**src/rtl/serdes_pkg.sv**
```systemverilog
// Shared types and defaults for the serializer / pair-detector path.
package serdes_pkg;

   typedef enum logic {
      S_IDLE  = 1'b0,
      S_SHIFT = 1'b1
   } state_t;

   localparam int   DEFAULT_WIDTH    = 8;
   localparam logic DEFAULT_IDLE_BIT = 1'b0;

endpackage

```
**src/rtl/bit_serializer.sv**
```systemverilog
// Parallel-to-serial converter with a one-word holding register so that
// back-to-back words stream with no idle bit between them.
module bit_serializer
   import serdes_pkg::*;
#(
   parameter int   WIDTH     = DEFAULT_WIDTH,
   parameter bit   MSB_FIRST = 1'b1,
   parameter logic IDLE_BIT  = DEFAULT_IDLE_BIT
) (
   input  logic             clk,
   input  logic             reset,
   input  logic [WIDTH-1:0] in_data,
   input  logic             in_valid,
   output logic             in_ready,
   output logic             out_bit,
   output logic             out_valid,
   output logic             word_done,
   output logic             busy
);

   localparam int             CW       = $clog2(WIDTH);
   localparam logic [CW-1:0]  LAST_CNT = CW'(WIDTH - 1);

   state_t           state_reg, state_next;
   logic [WIDTH-1:0] shift_reg, shift_next;
   logic [WIDTH-1:0] hold_reg, hold_next;
   logic             hold_full_reg, hold_full_next;
   logic [CW-1:0]    cnt_reg, cnt_next;
   logic             out_bit_reg, out_bit_next;
   logic             out_valid_reg, out_valid_next;
   logic             word_done_reg, word_done_next;
   logic             busy_reg, busy_next;
   logic             accept;
   logic [WIDTH-1:0] shifted;

   function automatic logic first_bit(input logic [WIDTH-1:0] w);
      return MSB_FIRST ? w[WIDTH-1] : w[0];
   endfunction

   // Reset gating keeps words from being accepted (and lost) during reset.
   assign in_ready = !hold_full_reg && !reset;
   assign accept   = in_valid && in_ready;
   assign shifted  = MSB_FIRST ? {shift_reg[WIDTH-2:0], 1'b0}
                               : {1'b0, shift_reg[WIDTH-1:1]};

   always_comb begin
      state_next     = state_reg;
      shift_next     = shift_reg;
      hold_next      = hold_reg;
      hold_full_next = hold_full_reg;
      cnt_next       = cnt_reg;
      case (state_reg)
         S_IDLE: begin
            if (accept) begin
               shift_next = in_data;
               cnt_next   = '0;
               state_next = S_SHIFT;
            end
         end
         S_SHIFT: begin
            if (cnt_reg == LAST_CNT) begin
               // hold_full implies no accept this edge, so the branches are exclusive
               if (hold_full_reg) begin
                  shift_next     = hold_reg;
                  cnt_next       = '0;
                  hold_full_next = 1'b0;
               end else if (accept) begin
                  shift_next = in_data;
                  cnt_next   = '0;
               end else begin
                  state_next = S_IDLE;
               end
            end else begin
               shift_next = shifted;
               cnt_next   = cnt_reg + 1'b1;
               if (accept) begin
                  hold_next      = in_data;
                  hold_full_next = 1'b1;
               end
            end
         end
         default: state_next = S_IDLE;
      endcase

      out_valid_next = (state_next == S_SHIFT);
      out_bit_next   = out_valid_next ? first_bit(shift_next) : IDLE_BIT;
      word_done_next = out_valid_next && (cnt_next == LAST_CNT);
      busy_next      = out_valid_next || hold_full_next;
   end

   always_ff @(posedge clk) begin
      if (reset) begin
         state_reg     <= S_IDLE;
         shift_reg     <= '0;
         hold_reg      <= '0;
         hold_full_reg <= 1'b0;
         cnt_reg       <= '0;
         out_bit_reg   <= IDLE_BIT;
         out_valid_reg <= 1'b0;
         word_done_reg <= 1'b0;
         busy_reg      <= 1'b0;
      end else begin
         state_reg     <= state_next;
         shift_reg     <= shift_next;
         hold_reg      <= hold_next;
         hold_full_reg <= hold_full_next;
         cnt_reg       <= cnt_next;
         out_bit_reg   <= out_bit_next;
         out_valid_reg <= out_valid_next;
         word_done_reg <= word_done_next;
         busy_reg      <= busy_next;
      end
   end

   assign out_bit   = out_bit_reg;
   assign out_valid = out_valid_reg;
   assign word_done = word_done_reg;
   assign busy      = busy_reg;

endmodule

```
**config.mk**
```make
export PLATFORM = asap7
export DESIGN_NAME = bit_serializer
export DESIGN_NICKNAME = d
export VERILOG_FILES = /design/src/rtl/serdes_pkg.sv /design/src/rtl/bit_serializer.sv
export SDC_FILE = /design/constraint.sdc
export NUM_CORES = 1
export LEC_CHECK = 0
export ABC_AREA = 1
export BUFFER_PORTS_ARGS = -buffer_cell BUFx3_ASAP7_75t_R
export CORE_MARGIN = 1.2
export CORE_UTILIZATION = 45
export CORNER = BC
export CTS_BUF_LIST = BUFx16f_ASAP7_75t_R
export DETAILED_ROUTE_END_ITERATION = 8
export GPL_ROUTABILITY_DRIVEN = 0
export PLACE_DENSITY_LB_ADDON = 0.2
export SYNTH_ARGS = -nofsm -noshare
export SYNTH_HDL_FRONTEND = slang
export SYNTH_SLANG_ARGS = --single-unit
```
**constraint.sdc**
```tcl
# times in ps, capacitances in fF
create_clock -name clk -period 410 [get_ports clk]
set_input_delay 20.5 -clock clk [delete_from_list [all_inputs] [get_ports clk]]
set_output_delay 20.5 -clock clk [all_outputs]
set_load 5 [all_outputs]
```
## Word level (Yosys, flattened, before mapping)

Index checks and enable logic that the tools add are counted.
W data, S select, Z words.

- Output and inout bits: 5
- Bits in registers: 24

- Reductions and logical operators: 8
- Add/subtract/negate cells: 1
- Equal/unequal tests: 2
- Muxes and demuxes: 15
- Bitwise logic cells: 3

Operators by type and width:

| operator | count |
|---|---|
| $mux W8 | 3 |
| $pmux W8 S2 | 1 |
| $mux W3 | 3 |
| $eq A3 B3 Y1 const B | 2 |
| $mux W1 | 6 |
| $pmux W3 S2 | 1 |
| $add A3 B1 Y3 const B | 1 |
| $logic_and A1 B1 Y1 | 3 |
| $not A1 Y1 | 3 |
| $reduce_and A3 Y1 | 1 |
| $logic_not A1 Y1 | 2 |
| $pmux W1 S2 | 1 |
| $reduce_or A2 Y1 | 1 |
| $logic_or A1 B1 Y1 | 1 |

## Depth between registers and ports, before layout

Gate-level depths: netlist of the first run.

- Depth in word-level cells: 9
- Mapped depth: 7
- Mapped depth without buffers: 7

## Least setup slack after synthesis of the first run

No wires, ideal clock.

- Path kind: flip-flop to flip-flop
- From: register cnt_reg[0]
- To: register hold_reg[0]
- Library setup time: 15.0 ps
- Path slack: 243.8 ps
- Cell stages (with the launch flop): 7
- Arrival: 151.2 ps
- Path buffers: 1
- Cells stage by stage: DFFHQNx1 NOR2x2 AOI21x1 NAND2x2 BUFx6f AOI21x1 OA21x2

- Longest elaborated chain between the ends: 3

Ends and longest elaborated chain:

| what | line | text |
|---|---|---|
| from (decl) | bit_serializer.sv:28 | `logic [CW-1:0] cnt_reg, cnt_next;` |
| from (signal assigned) | bit_serializer.sv:107 | `cnt_reg <= cnt_next;` |
| $eq A3 B3 Y1 | bit_serializer.sv:61 | `if (cnt_reg == LAST_CNT) begin` |
| $not A1 Y1 (no line) | n/a |  |
| $reduce_and A3 Y1 (no line) | n/a |  |
| to (signal assigned) | bit_serializer.sv:105 | `hold_reg <= hold_next;` |
| to (decl) | bit_serializer.sv:26 | `logic [WIDTH-1:0] hold_reg, hold_next;` |

Every way passes these cells.
A chain may end at the register's enable or synchronous reset.

## Final worst setup path of the first run

- From: register cnt_reg[0]
- To: register shift_reg[7]

- Longest elaborated chain between the ends: 3

Ends and longest elaborated chain:

| what | line | text |
|---|---|---|
| $eq A3 B3 Y1 | bit_serializer.sv:61 |  |
| $mux W8 | bit_serializer.sv:61 |  |
| $pmux W8 S2 | bit_serializer.sv:52 | `case (state_reg)` |
| to (signal assigned) | bit_serializer.sv:104 | `shift_reg <= shift_next;` |
| to (decl) | bit_serializer.sv:25 | `logic [WIDTH-1:0] shift_reg, shift_next;` |

Every way passes these cells.

==> impl_metrics.tcl, run 1 <==
set metrics [dict create \
    cts_max_level 1 \
    yosysUniqueCellTypes 20 \
    grt_pass1_wl_um 507 \
    io_buffers 15 \
    drtIter0Drc 40 \
    syn_to_final_growth_pct 16.9 \
    yosysTopAreaCell "DFFHQNx1" \
    reg2reg_from "cnt_reg[0]" \
    endpoint_kind "register" \
    drv_slew 0 \
    grt.overflow.total 0 \
    die_h_um 8.72 \
    powerDensity_mw_per_mm2 11300 \
    path_max_fanout 14 \
    worst_slew_pin_slew_ps 94.8 \
    ys_seq_elements 24 \
    syn-cell-area_um2 18.0 \
    seqPwrFrac_pct 41.9 \
    yosysMostFrequentCell "DFFHQNx1" \
    min_to "hold_reg[7]" \
    postCtsSetupBuffers 0 \
    clkPwrFrac_pct 42.8 \
    ctsHoldBuffers 0 \
    pin_count 16 \
    required_ps 428 \
    cts_buffers 3 \
    seqCellArea_um2 7.00 \
    ys_warn_count 1 \
    fin_worst_skew_ps 1.44 \
    clockRootBuffer "BUFx16f" \
    finalCritPeriodShare_pct 48.3 \
    grt_use_total_pct 5.10 \
    fin_nets 167 \
    hold_path_class "input pin to register" \
    r2r_cells 5 \
    min_from "in_data[7]" \
    holdWs_ps 6.47 \
    routed_wl_um 293 \
    die_w_um 8.72 \
    grt_pass1_vias 1186 \
    finalSetupViolCount 0 \
    clk_latency_ps 29 \
    nFillCells 197 \
    status "complete, no violations" \
    p_comb_share_pct 15.3 \
    netlist_instances 142 \
    power.internal_mw 0.180 \
    num_rows 22 \
    path_clk_slew_ps 9 \
    rsz0062_at_grt "false" \
    relSlewSlack_pct 70.4 \
    cts_max_path_buffers 2 \
    die_area_um2 76.1 \
    cts_tree "done" \
    cts.sinks 24 \
    sw_frac_of_total_pct 24.3 \
    tns_ps 0 \
    p_switching_mw 0.0576 \
    holdPathStages 2 \
    start_util_pct 48.4 \
    synthTopCellsByCount "DFFHQNx1 (24), AO21x1 (21), AOI21x1 (21)" \
    drt-vias-per-instance 6.01 \
    core_um2 37.2 \
    multiInputGateArea_um2 9.55 \
    dr.pass1.iters 2 \
    async_flop_share_pct 0 \
    n_antenna_cell 0 \
    drc_errors 0 \
    avgSynthCellArea_um2 0.127 \
    synth_seq_area_share_pct 38.9 \
    reg2reg_slack_ps 212 \
    finalHoldViolCount 0 \
    period_needed_ps 198 \
    criticalPathCategory "register to register" \
    drive_above_1_share_pct 29.7 \
    synth_area_leaders "DFFHQNx1 (39%), AOI21x1 (14%), AO21x1 (10%)" \
    crit_arrival_ps 216 \
    antenna_left 0 \
    yosysTopAreaCellShare_pct 38.9 \
    vias 1195 \
    rr_endpoint "shift_reg[7]" \
    wl_per_cell_um 1.47 \
    ctsResizeCount 0 \
    leakage_nw 12.5 \
    grt_max_degree 21 \
    vdd_drop_max_v 0.00354 \
    start_kind "register" \
    syn-num-nets 153 \
    yosys_most_used_dff "DFFHQNx1" \
    hpwl_um 222 \
    cap_violations 0 \
    fmax_mhz 5050 \
]
power by group through the flow:
| stage | combinational [mW] | clock, mW | sequential, mW |
|---|---|---|---|
| 2_1_floorplan | 0.0307 | 0 | 0.101 |
| 3_3_place_gp | 0.0362 | 0 | 0.101 |
| 3_5_place_dp | 0.0364 | 0 | 0.102 |
| 4_1_cts | 0.0365 | 0.103 | 0.0994 |
| 5_1_grt | 0.0382 | 0.105 | 0.0995 |
| 6_report | 0.0363 | 0.102 | 0.0994 |
metrics by stage:
stage | total power [mW] | worst slack (ps) | util (%) | instances | instance area, µm²
after floorplan | 0.132 | 244 | - | 142 | 18.0
after global placement | 0.138 | 191 | 53.8 | 195 | 20.0
after detailed placement | 0.138 | 186 | 53.8 | 195 | 20.0
after CTS | 0.238 | 212 | 56.5 | 199 | 21.0
after global routing | 0.243 | 203 | 56.5 | 199 | 21.0
final | 0.237 | 212 | 56.5 | 199 | 21.0
how the worst max path moves through the flow:
stage / start / end / slack [ps] / depth (start not counted)
after global routing: cnt_reg[0] / shift_reg[7] / 203 / 5
after detailed placement: reset / hold_reg[6] / 186 / 6
final: cnt_reg[0] / shift_reg[7] / 212 / 5
after CTS: cnt_reg[0] / shift_reg[7] / 212 / 5
after floorplan: cnt_reg[0] / hold_reg[0] / 244 / 6
after global placement: reset / hold_reg[7] / 191 / 6
cell usage in the layout (no fill, tap or decap):
| cell type | synthesis | routed |
|---|---|---|
| INVx1 | 14 | 14 |
| OAI21x1 | 4 | 4 |
| INVx2 | 3 | 4 |
| INVx3 | 1 | 1 |
| NOR3x1 | 1 | 1 |
| OA21x2 | 17 | 17 |
| DFFHQNx1 | 24 | 24 |
| NOR2x1 | 10 | 10 |
| OR2x2 | 1 | 1 |
| AND3x1 | 1 | 1 |
| NAND3x1 | 1 | 1 |
| AND2x2 | 1 | 1 |
| NOR2x2 | 1 | 1 |
| NAND2x1 | 12 | 12 |
| AOI21x1 | 21 | 21 |
| AO21x1 | 21 | 21 |
| OA211x2 | 1 | 1 |
| BUFx3 | 5 | 15 |
| NAND2x2 | 2 | 2 |
| BUFx16f | 0 | 3 |
layer usage:
layer	part of all wire (%)	wire [µm]	vias to the layer above	GRT usage, %
M4	9.2	27	11	2.08
M2	42	124	634	12.1
M3	44	130	55	9.03
M5	3.8	11	0	1.83
M6	0	0	0	0
M1	-	-	495	-
M7	0	0	-	0
worst max-delay path, stage by stage, from the launching register on:
cell and delay [ps]:
DFFHQNx1 48, NOR2x2 18, AOI21x1 45, INVx1 36, OR2x2 29, AOI21x1 8
cell type report:
type	count	share of cell area, %
flip-flops and latches	24	33.3
inverters	18	4.09
well taps	44	6.10
multi-input cells	94	45.4
clock buffers	3	4.58
clock inverters	1	0.277
repair buffers	15	6.24
logic make-up after synthesis:
| group | after synthesis | synth area share, % |
|---|---|---|
| flops | 24 | 38.9 |
| simple gates | 30 | 16.4 |
| buf+inv | 24 | 8.02 |
| compound gates | 64 | 36.7 |
Power figures use the tool's default switching activity.
==> inputs of run 2 (changes only) <==
==> constraint.sdc (replaced) <==
# times in ps, capacitances in fF
create_clock -name clk -period 197 [get_ports clk]
set_input_delay 9.85 -clock clk [delete_from_list [all_inputs] [get_ports clk]]
set_output_delay 9.85 -clock clk [all_outputs]
set_load 5 [all_outputs]
==> run 2 against run 1 <==
  * Clock skew fell by 0.27 ps
  * Combinational power rose by 120%
  * Critical path depth did not move
  * Final area rose by 4.3%
  * Sequential power rose by 110%
  * Die area did not move
  * Wire length did not move
  * Critical endpoint is now hold_reg[3]
  * Power rose by 110%
  * Largest cell class unchanged
  * Global-route usage rose by 0.13 points
  * Core utilization rose by 2.4 points
  * Count of clock-buffer cells in the layout did not move
  * Worst hold slack got worse by 4.0 ps
==> impl_metrics.tcl, run 2 (synthesis gave the netlist of run 1 again) <==
set metrics [dict create \
    status "complete, no violations" \
    vias 1226 \
    finalCritPeriodShare_pct 90.2 \
    clkPwrFrac_pct 42.4 \
    criticalPathCategory "register to register" \
    wl_per_cell_um 1.40 \
    rsz0062_at_grt "false" \
    fin_cells 210 \
    pre_cts_slack_ps 18.6 \
    dp.cells 198 \
    p_switching_mw 0.122 \
    cp.buffers_inverters 0 \
    seqPwrFrac_pct 41.3 \
    p_comb_share_pct 16.3 \
    worst_path_max_delay_cell "DFFHQNx1" \
    reg2reg_slack_ps 19 \
    num_rows 22 \
    fmax_mhz 5630 \
    final_common_cell "DFFHQNx1" \
    critPathMaxStageDelay_ps 49 \
    fin_worst_skew_ps 1.17 \
    core_um2 37.2 \
    drtIter0Drc 28 \
    path_delay_family "compound AO/OA/AOI/OAI gates" \
    setup_ws_ps 19.3 \
    power.internal_mw 0.378 \
    place_area_um2 20.3 \
    fin_nets 178 \
    grt_pass1_vias 1188 \
    grt.overflow.total 0 \
    relSlewSlack_pct 79.6 \
    drive_above_1_share_pct 34.3 \
    tns_ps 0 \
    antenna_left 0 \
    hpwl_um 220 \
    crit_path_cell_trace "NOR2x2, AOI21x1, NAND2x2, AOI21x1, OA21x2" \
    pin_count 16 \
    cts_max_path_buffers 2 \
    drv_slew 0 \
    r2r_cells 5 \
    die_w_um 8.72 \
    syn_to_final_growth_pct 21.9 \
    routed-wl-m4_um 27 \
    routed_wl_um 293 \
    endpoint_kind "register" \
    reg2reg_from "cnt_reg[1]" \
    clockRootBuffer "BUFx16f" \
    drt-vias-per-instance 5.84 \
    cts_max_level 1 \
    final_cell_mix "DFFHQNx1 (24), AOI21x1 (21), AO21x1 (21)" \
    start_util_pct 48.4 \
    ctsResizeCount 0 \
    m3_length_um 133 \
    nFillCells 199 \
    die_h_um 8.72 \
    path_max_fanout 16 \
    period_needed_ps 178 \
    wl_m2_um 121 \
    crit_path_frequent_cell "AOI21x1" \
    start_kind "register" \
    sw_frac_of_total_pct 24.3 \
    required_ps 217 \
    die_area_um2 76.1 \
    stdcell_area_um2 21.9 \
    crit_arrival_ps 197 \
    grt_max_degree 20 \
    cp_num_cells 5 \
    io_buffers 15 \
    powerDensity_mw_per_mm2 22800 \
    hold_path_class "input pin to register" \
    rr_endpoint "hold_reg[3]" \
    path_clk_slew_ps 9 \
    cts_buffers 3 \
    crit_path_start "cnt_reg[1]" \
    min_from "reset" \
    n_antenna_cell 0 \
    dr.pass1.iters 2 \
    grt_use_total_pct 5.23 \
    grt_pass1_wl_um 514 \
    drc_errors 0 \
    worst_slew_pin_slew_ps 65.4 \
    cts.sinks 24 \
    finalSetupViolCount 0 \
    total_power_mw 0.500 \
    setup.worst_path.end "hold_reg[3]" \
    finalHoldViolCount 0 \
    cap_violations 0 \
    cts_tree "done" \
    vdd_drop_max_v 0.00706 \
    clk_latency_ps 29 \
    leakage_nw 13.1 \
]
## run 2: cell count changes in the layout (fill, tap and decap cells not counted)
cell | previous run | this run
BUFx2 | 0 | 8
BUFx3 | 15 | 17
BUFx6f | 0 | 1
## run 2: layout make-up
| cell class | instances | area, µm² | share of cell area, % |
|---|---|---|---|
| Multi-Input combinational cell | 94 | 9.55 | 43.6 |
| Sequential cell | 24 | 7.00 | 31.9 |
| Timing Repair Buffer | 26 | 2.22 | 10.1 |
| Tap cell | 44 | 1.28 | 5.85 |
| Clock buffer | 3 | 0.962 | 4.39 |
| Inverter | 18 | 0.860 | 3.92 |
| Clock inverter | 1 | 0.0583 | 0.266 |
## run 2: worst min path at each step
stage / end / slack (ps) / cells past startpoint
floorplan: hold_reg[7] / 15 / 1
global placement: hold_reg[0] / 27 / 2
detailed placement: hold_reg[0] / 27 / 2
CTS: busy / 2 / 3
global route: busy / 2 / 3
finish: busy / 2 / 3
## run 2: metal layers
layer	part of all wire (%)	global-route usage [%]
M2	41	11.8
M3	45	9.90
M4	9.2	1.76
M5	3.8	2.05
M6	0	0
M7	0	0
## run 2: per-stage QoR
stage	util [%]	hold WS (ps)
6_report	58.9	2.50
4_1_cts	58.9	1.66
3_3_place_gp	54.6	27.0
5_1_grt	58.9	1.66
2_1_floorplan	-	15.4
3_5_place_dp	54.6	27.2
## run 2: worst min-delay path, cell delays in order
cell and delay (ps):
BUFx3 10, INVx2 8, OA21x2 13
## run 2: timing repair
item                      4_1_cts  5_1_grt
hold endpoints to repair        8        0
hold buffers                    8        0
setup buffers                   0        0
## run 2: power by group through the flow
| stage | sequential (mW) | clock [mW] | combinational [mW] |
|---|---|---|---|
| after detailed placement | 0.211 | 0 | 0.0781 |
| after floorplan | 0.210 | 0 | 0.0638 |
| after global placement | 0.211 | 0 | 0.0777 |
| final | 0.207 | 0.212 | 0.0813 |
| after global routing | 0.207 | 0.219 | 0.0856 |
| after CTS | 0.207 | 0.213 | 0.0819 |
==> inputs of run 3 (changes only) <==
--- a/config.mk
+++ b/config.mk
@@ -10,7 +10,7 @@
 export CORE_MARGIN = 1.2
 export CORE_UTILIZATION = 45
 export CORNER = BC
-export CTS_BUF_LIST = BUFx16f_ASAP7_75t_R
+export CTS_BUF_LIST = BUFx2_ASAP7_75t_R BUFx4_ASAP7_75t_R BUFx8_ASAP7_75t_R
 export DETAILED_ROUTE_END_ITERATION = 8
 export GPL_ROUTABILITY_DRIVEN = 0
 export PLACE_DENSITY_LB_ADDON = 0.2
==> run 3 against run 2 <==
  * First-iteration DRC count decreased by 7.1%
  * Highest routed layer unchanged
  * Count of clock-buffer cells in the layout increased by 1
  * Sequential cell count unchanged
==> impl_metrics.tcl, run 3 (synthesis gave the netlist of run 1 again) <==
set metrics [dict create \
    drt-vias-per-instance 5.84 \
    grt.overflow.total 0 \
    wl_per_cell_um 1.36 \
    syn_to_final_growth_pct 22.0 \
    period_needed_ps 181 \
    path_clk_slew_ps 31 \
    hpwl_um 220 \
    die_area_um2 76.1 \
    leakage_nw 12.7 \
    vias 1278 \
    vdd_drop_max_v 0.00459 \
    min_from "reset" \
    n_antenna_cell 0 \
    cap_violations 0 \
    fin_worst_skew_ps 3.24 \
    start_util_pct 48.4 \
    cts_tree "done" \
    rr_endpoint "hold_reg[3]" \
    cts_buffers 3 \
    powerDensity_mw_per_mm2 17800 \
    holdPathStages 4 \
    worst_slew_pin_slew_ps 63.7 \
    path_max_fanout 16 \
    dr.pass1.iters 2 \
    final_cell_mix "DFFHQNx1 (24), AOI21x1 (21), AO21x1 (21)" \
    die_h_um 8.72 \
    nFillCells 202 \
    grt_use_total_pct 5.30 \
    m3_length_um 138 \
    cts_max_level 1 \
    pin_count 16 \
    postCtsSetupBuffers 0 \
    reg2reg_slack_ps 16 \
    io_buffers 15 \
    endpoint_kind "register" \
    clk_latency_ps 37 \
    wl_m2_um 129 \
    cts_max_path_buffers 2 \
    holdWs_ps 2.24 \
    die_w_um 8.72 \
    hold_path_class "input pin to register" \
    criticalPathCategory "register to register" \
    core_um2 37.2 \
    finalHoldViolCount 0 \
    routed-wl-m4_um 20 \
    drv_slew 0 \
    antenna_left 0 \
    drive_above_1_share_pct 37.7 \
    crit_arrival_ps 210 \
    required_ps 226 \
    fin_nets 187 \
    routed_wl_um 298 \
    grt_pass1_vias 1243 \
    start_kind "register" \
    status "complete, no violations" \
    r2r_cells 5 \
    reg2reg_from "cnt_reg[1]" \
    tns_ps 0 \
    grt_max_degree 20 \
    rsz0062_at_grt "false" \
    clockRootBuffer "BUFx2" \
    finalSetupViolCount 0 \
    min_to "busy" \
    num_rows 22 \
    grt_pass1_wl_um 531 \
    final_common_cell "DFFHQNx1" \
    finalCritPeriodShare_pct 91.9 \
    cts.sinks 24 \
    drtIter0Drc 26 \
    relSlewSlack_pct 80.1 \
    fmax_mhz 5520 \
    drc_errors 0 \
]
run 3: changes by cell type in the layout (fill, tap and decap cells not counted), sizes merged:
cell  previous run  this run
BUF             29        39
INV             19        18
run 3: critical path: stages, from the launching register on:
cell      delay, ps
DFFHQNx1         53
NOR2x2           16
AOI21x1          33
NAND2x2          33
AOI21x1          15
OA21x2           17
run 3: layout make-up:
type / count / area, µm² / share of cell area, %
Multi-Input combinational cell: 94 / 9.55 / 43.5
Timing Repair Buffer: 35 / 2.87 / 13.1
Clock buffer: 4 / 0.394 / 1.79
Inverter: 18 / 0.860 / 3.92
Sequential cell: 24 / 7.00 / 31.9
Tap cell: 44 / 1.28 / 5.84
run 3: repair_timing:
item	in CTS	in global routing
endpoints found under the setup margin	0	0
resized for setup	0	0
hold endpoints to repair	18	0
hold buffers	17	0
run 3: per-stage QoR:
step	cell area, µm²	utilization [%]	power, mW	setup WS, ps	instances
floorplan	18.0	-	0.274	30.8	142
global placement	20.3	54.6	0.289	20.3	198
detailed placement	20.3	54.6	0.289	18.6	198
CTS	22.0	59.0	0.392	16.8	219
global route	22.0	59.0	0.402	9.39	219
finish	22.0	59.0	0.391	16.0	219
run 3: report_power, final:
group          switching (mW)  total, mW  leakage [nW]  internal, mW
combinational          0.0445     0.0854          8.54        0.0408
sequential            0.00715      0.204          3.92         0.197
clock                  0.0577      0.101         0.283        0.0438
run 3: worst max-delay path by stage:
stage                          start           end  cells past startpoint
after floorplan           cnt_reg[0]   hold_reg[0]                      6
after global placement    cnt_reg[1]       out_bit                      5
after detailed placement  cnt_reg[0]       out_bit                      5
after CTS                 cnt_reg[0]  shift_reg[7]                      5
after global routing      cnt_reg[1]  shift_reg[7]                      5
final                     cnt_reg[1]   hold_reg[3]                      5
run 3: routing by layer:
metal	GRT usage [%]	share of wire [%]	up-vias
M7	0	0	-
M2	12.1	43	684
M1	-	-	535
M4	1.38	6.7	11
M5	1.77	3.4	0
M3	10.4	46	48
M6	0	0	0
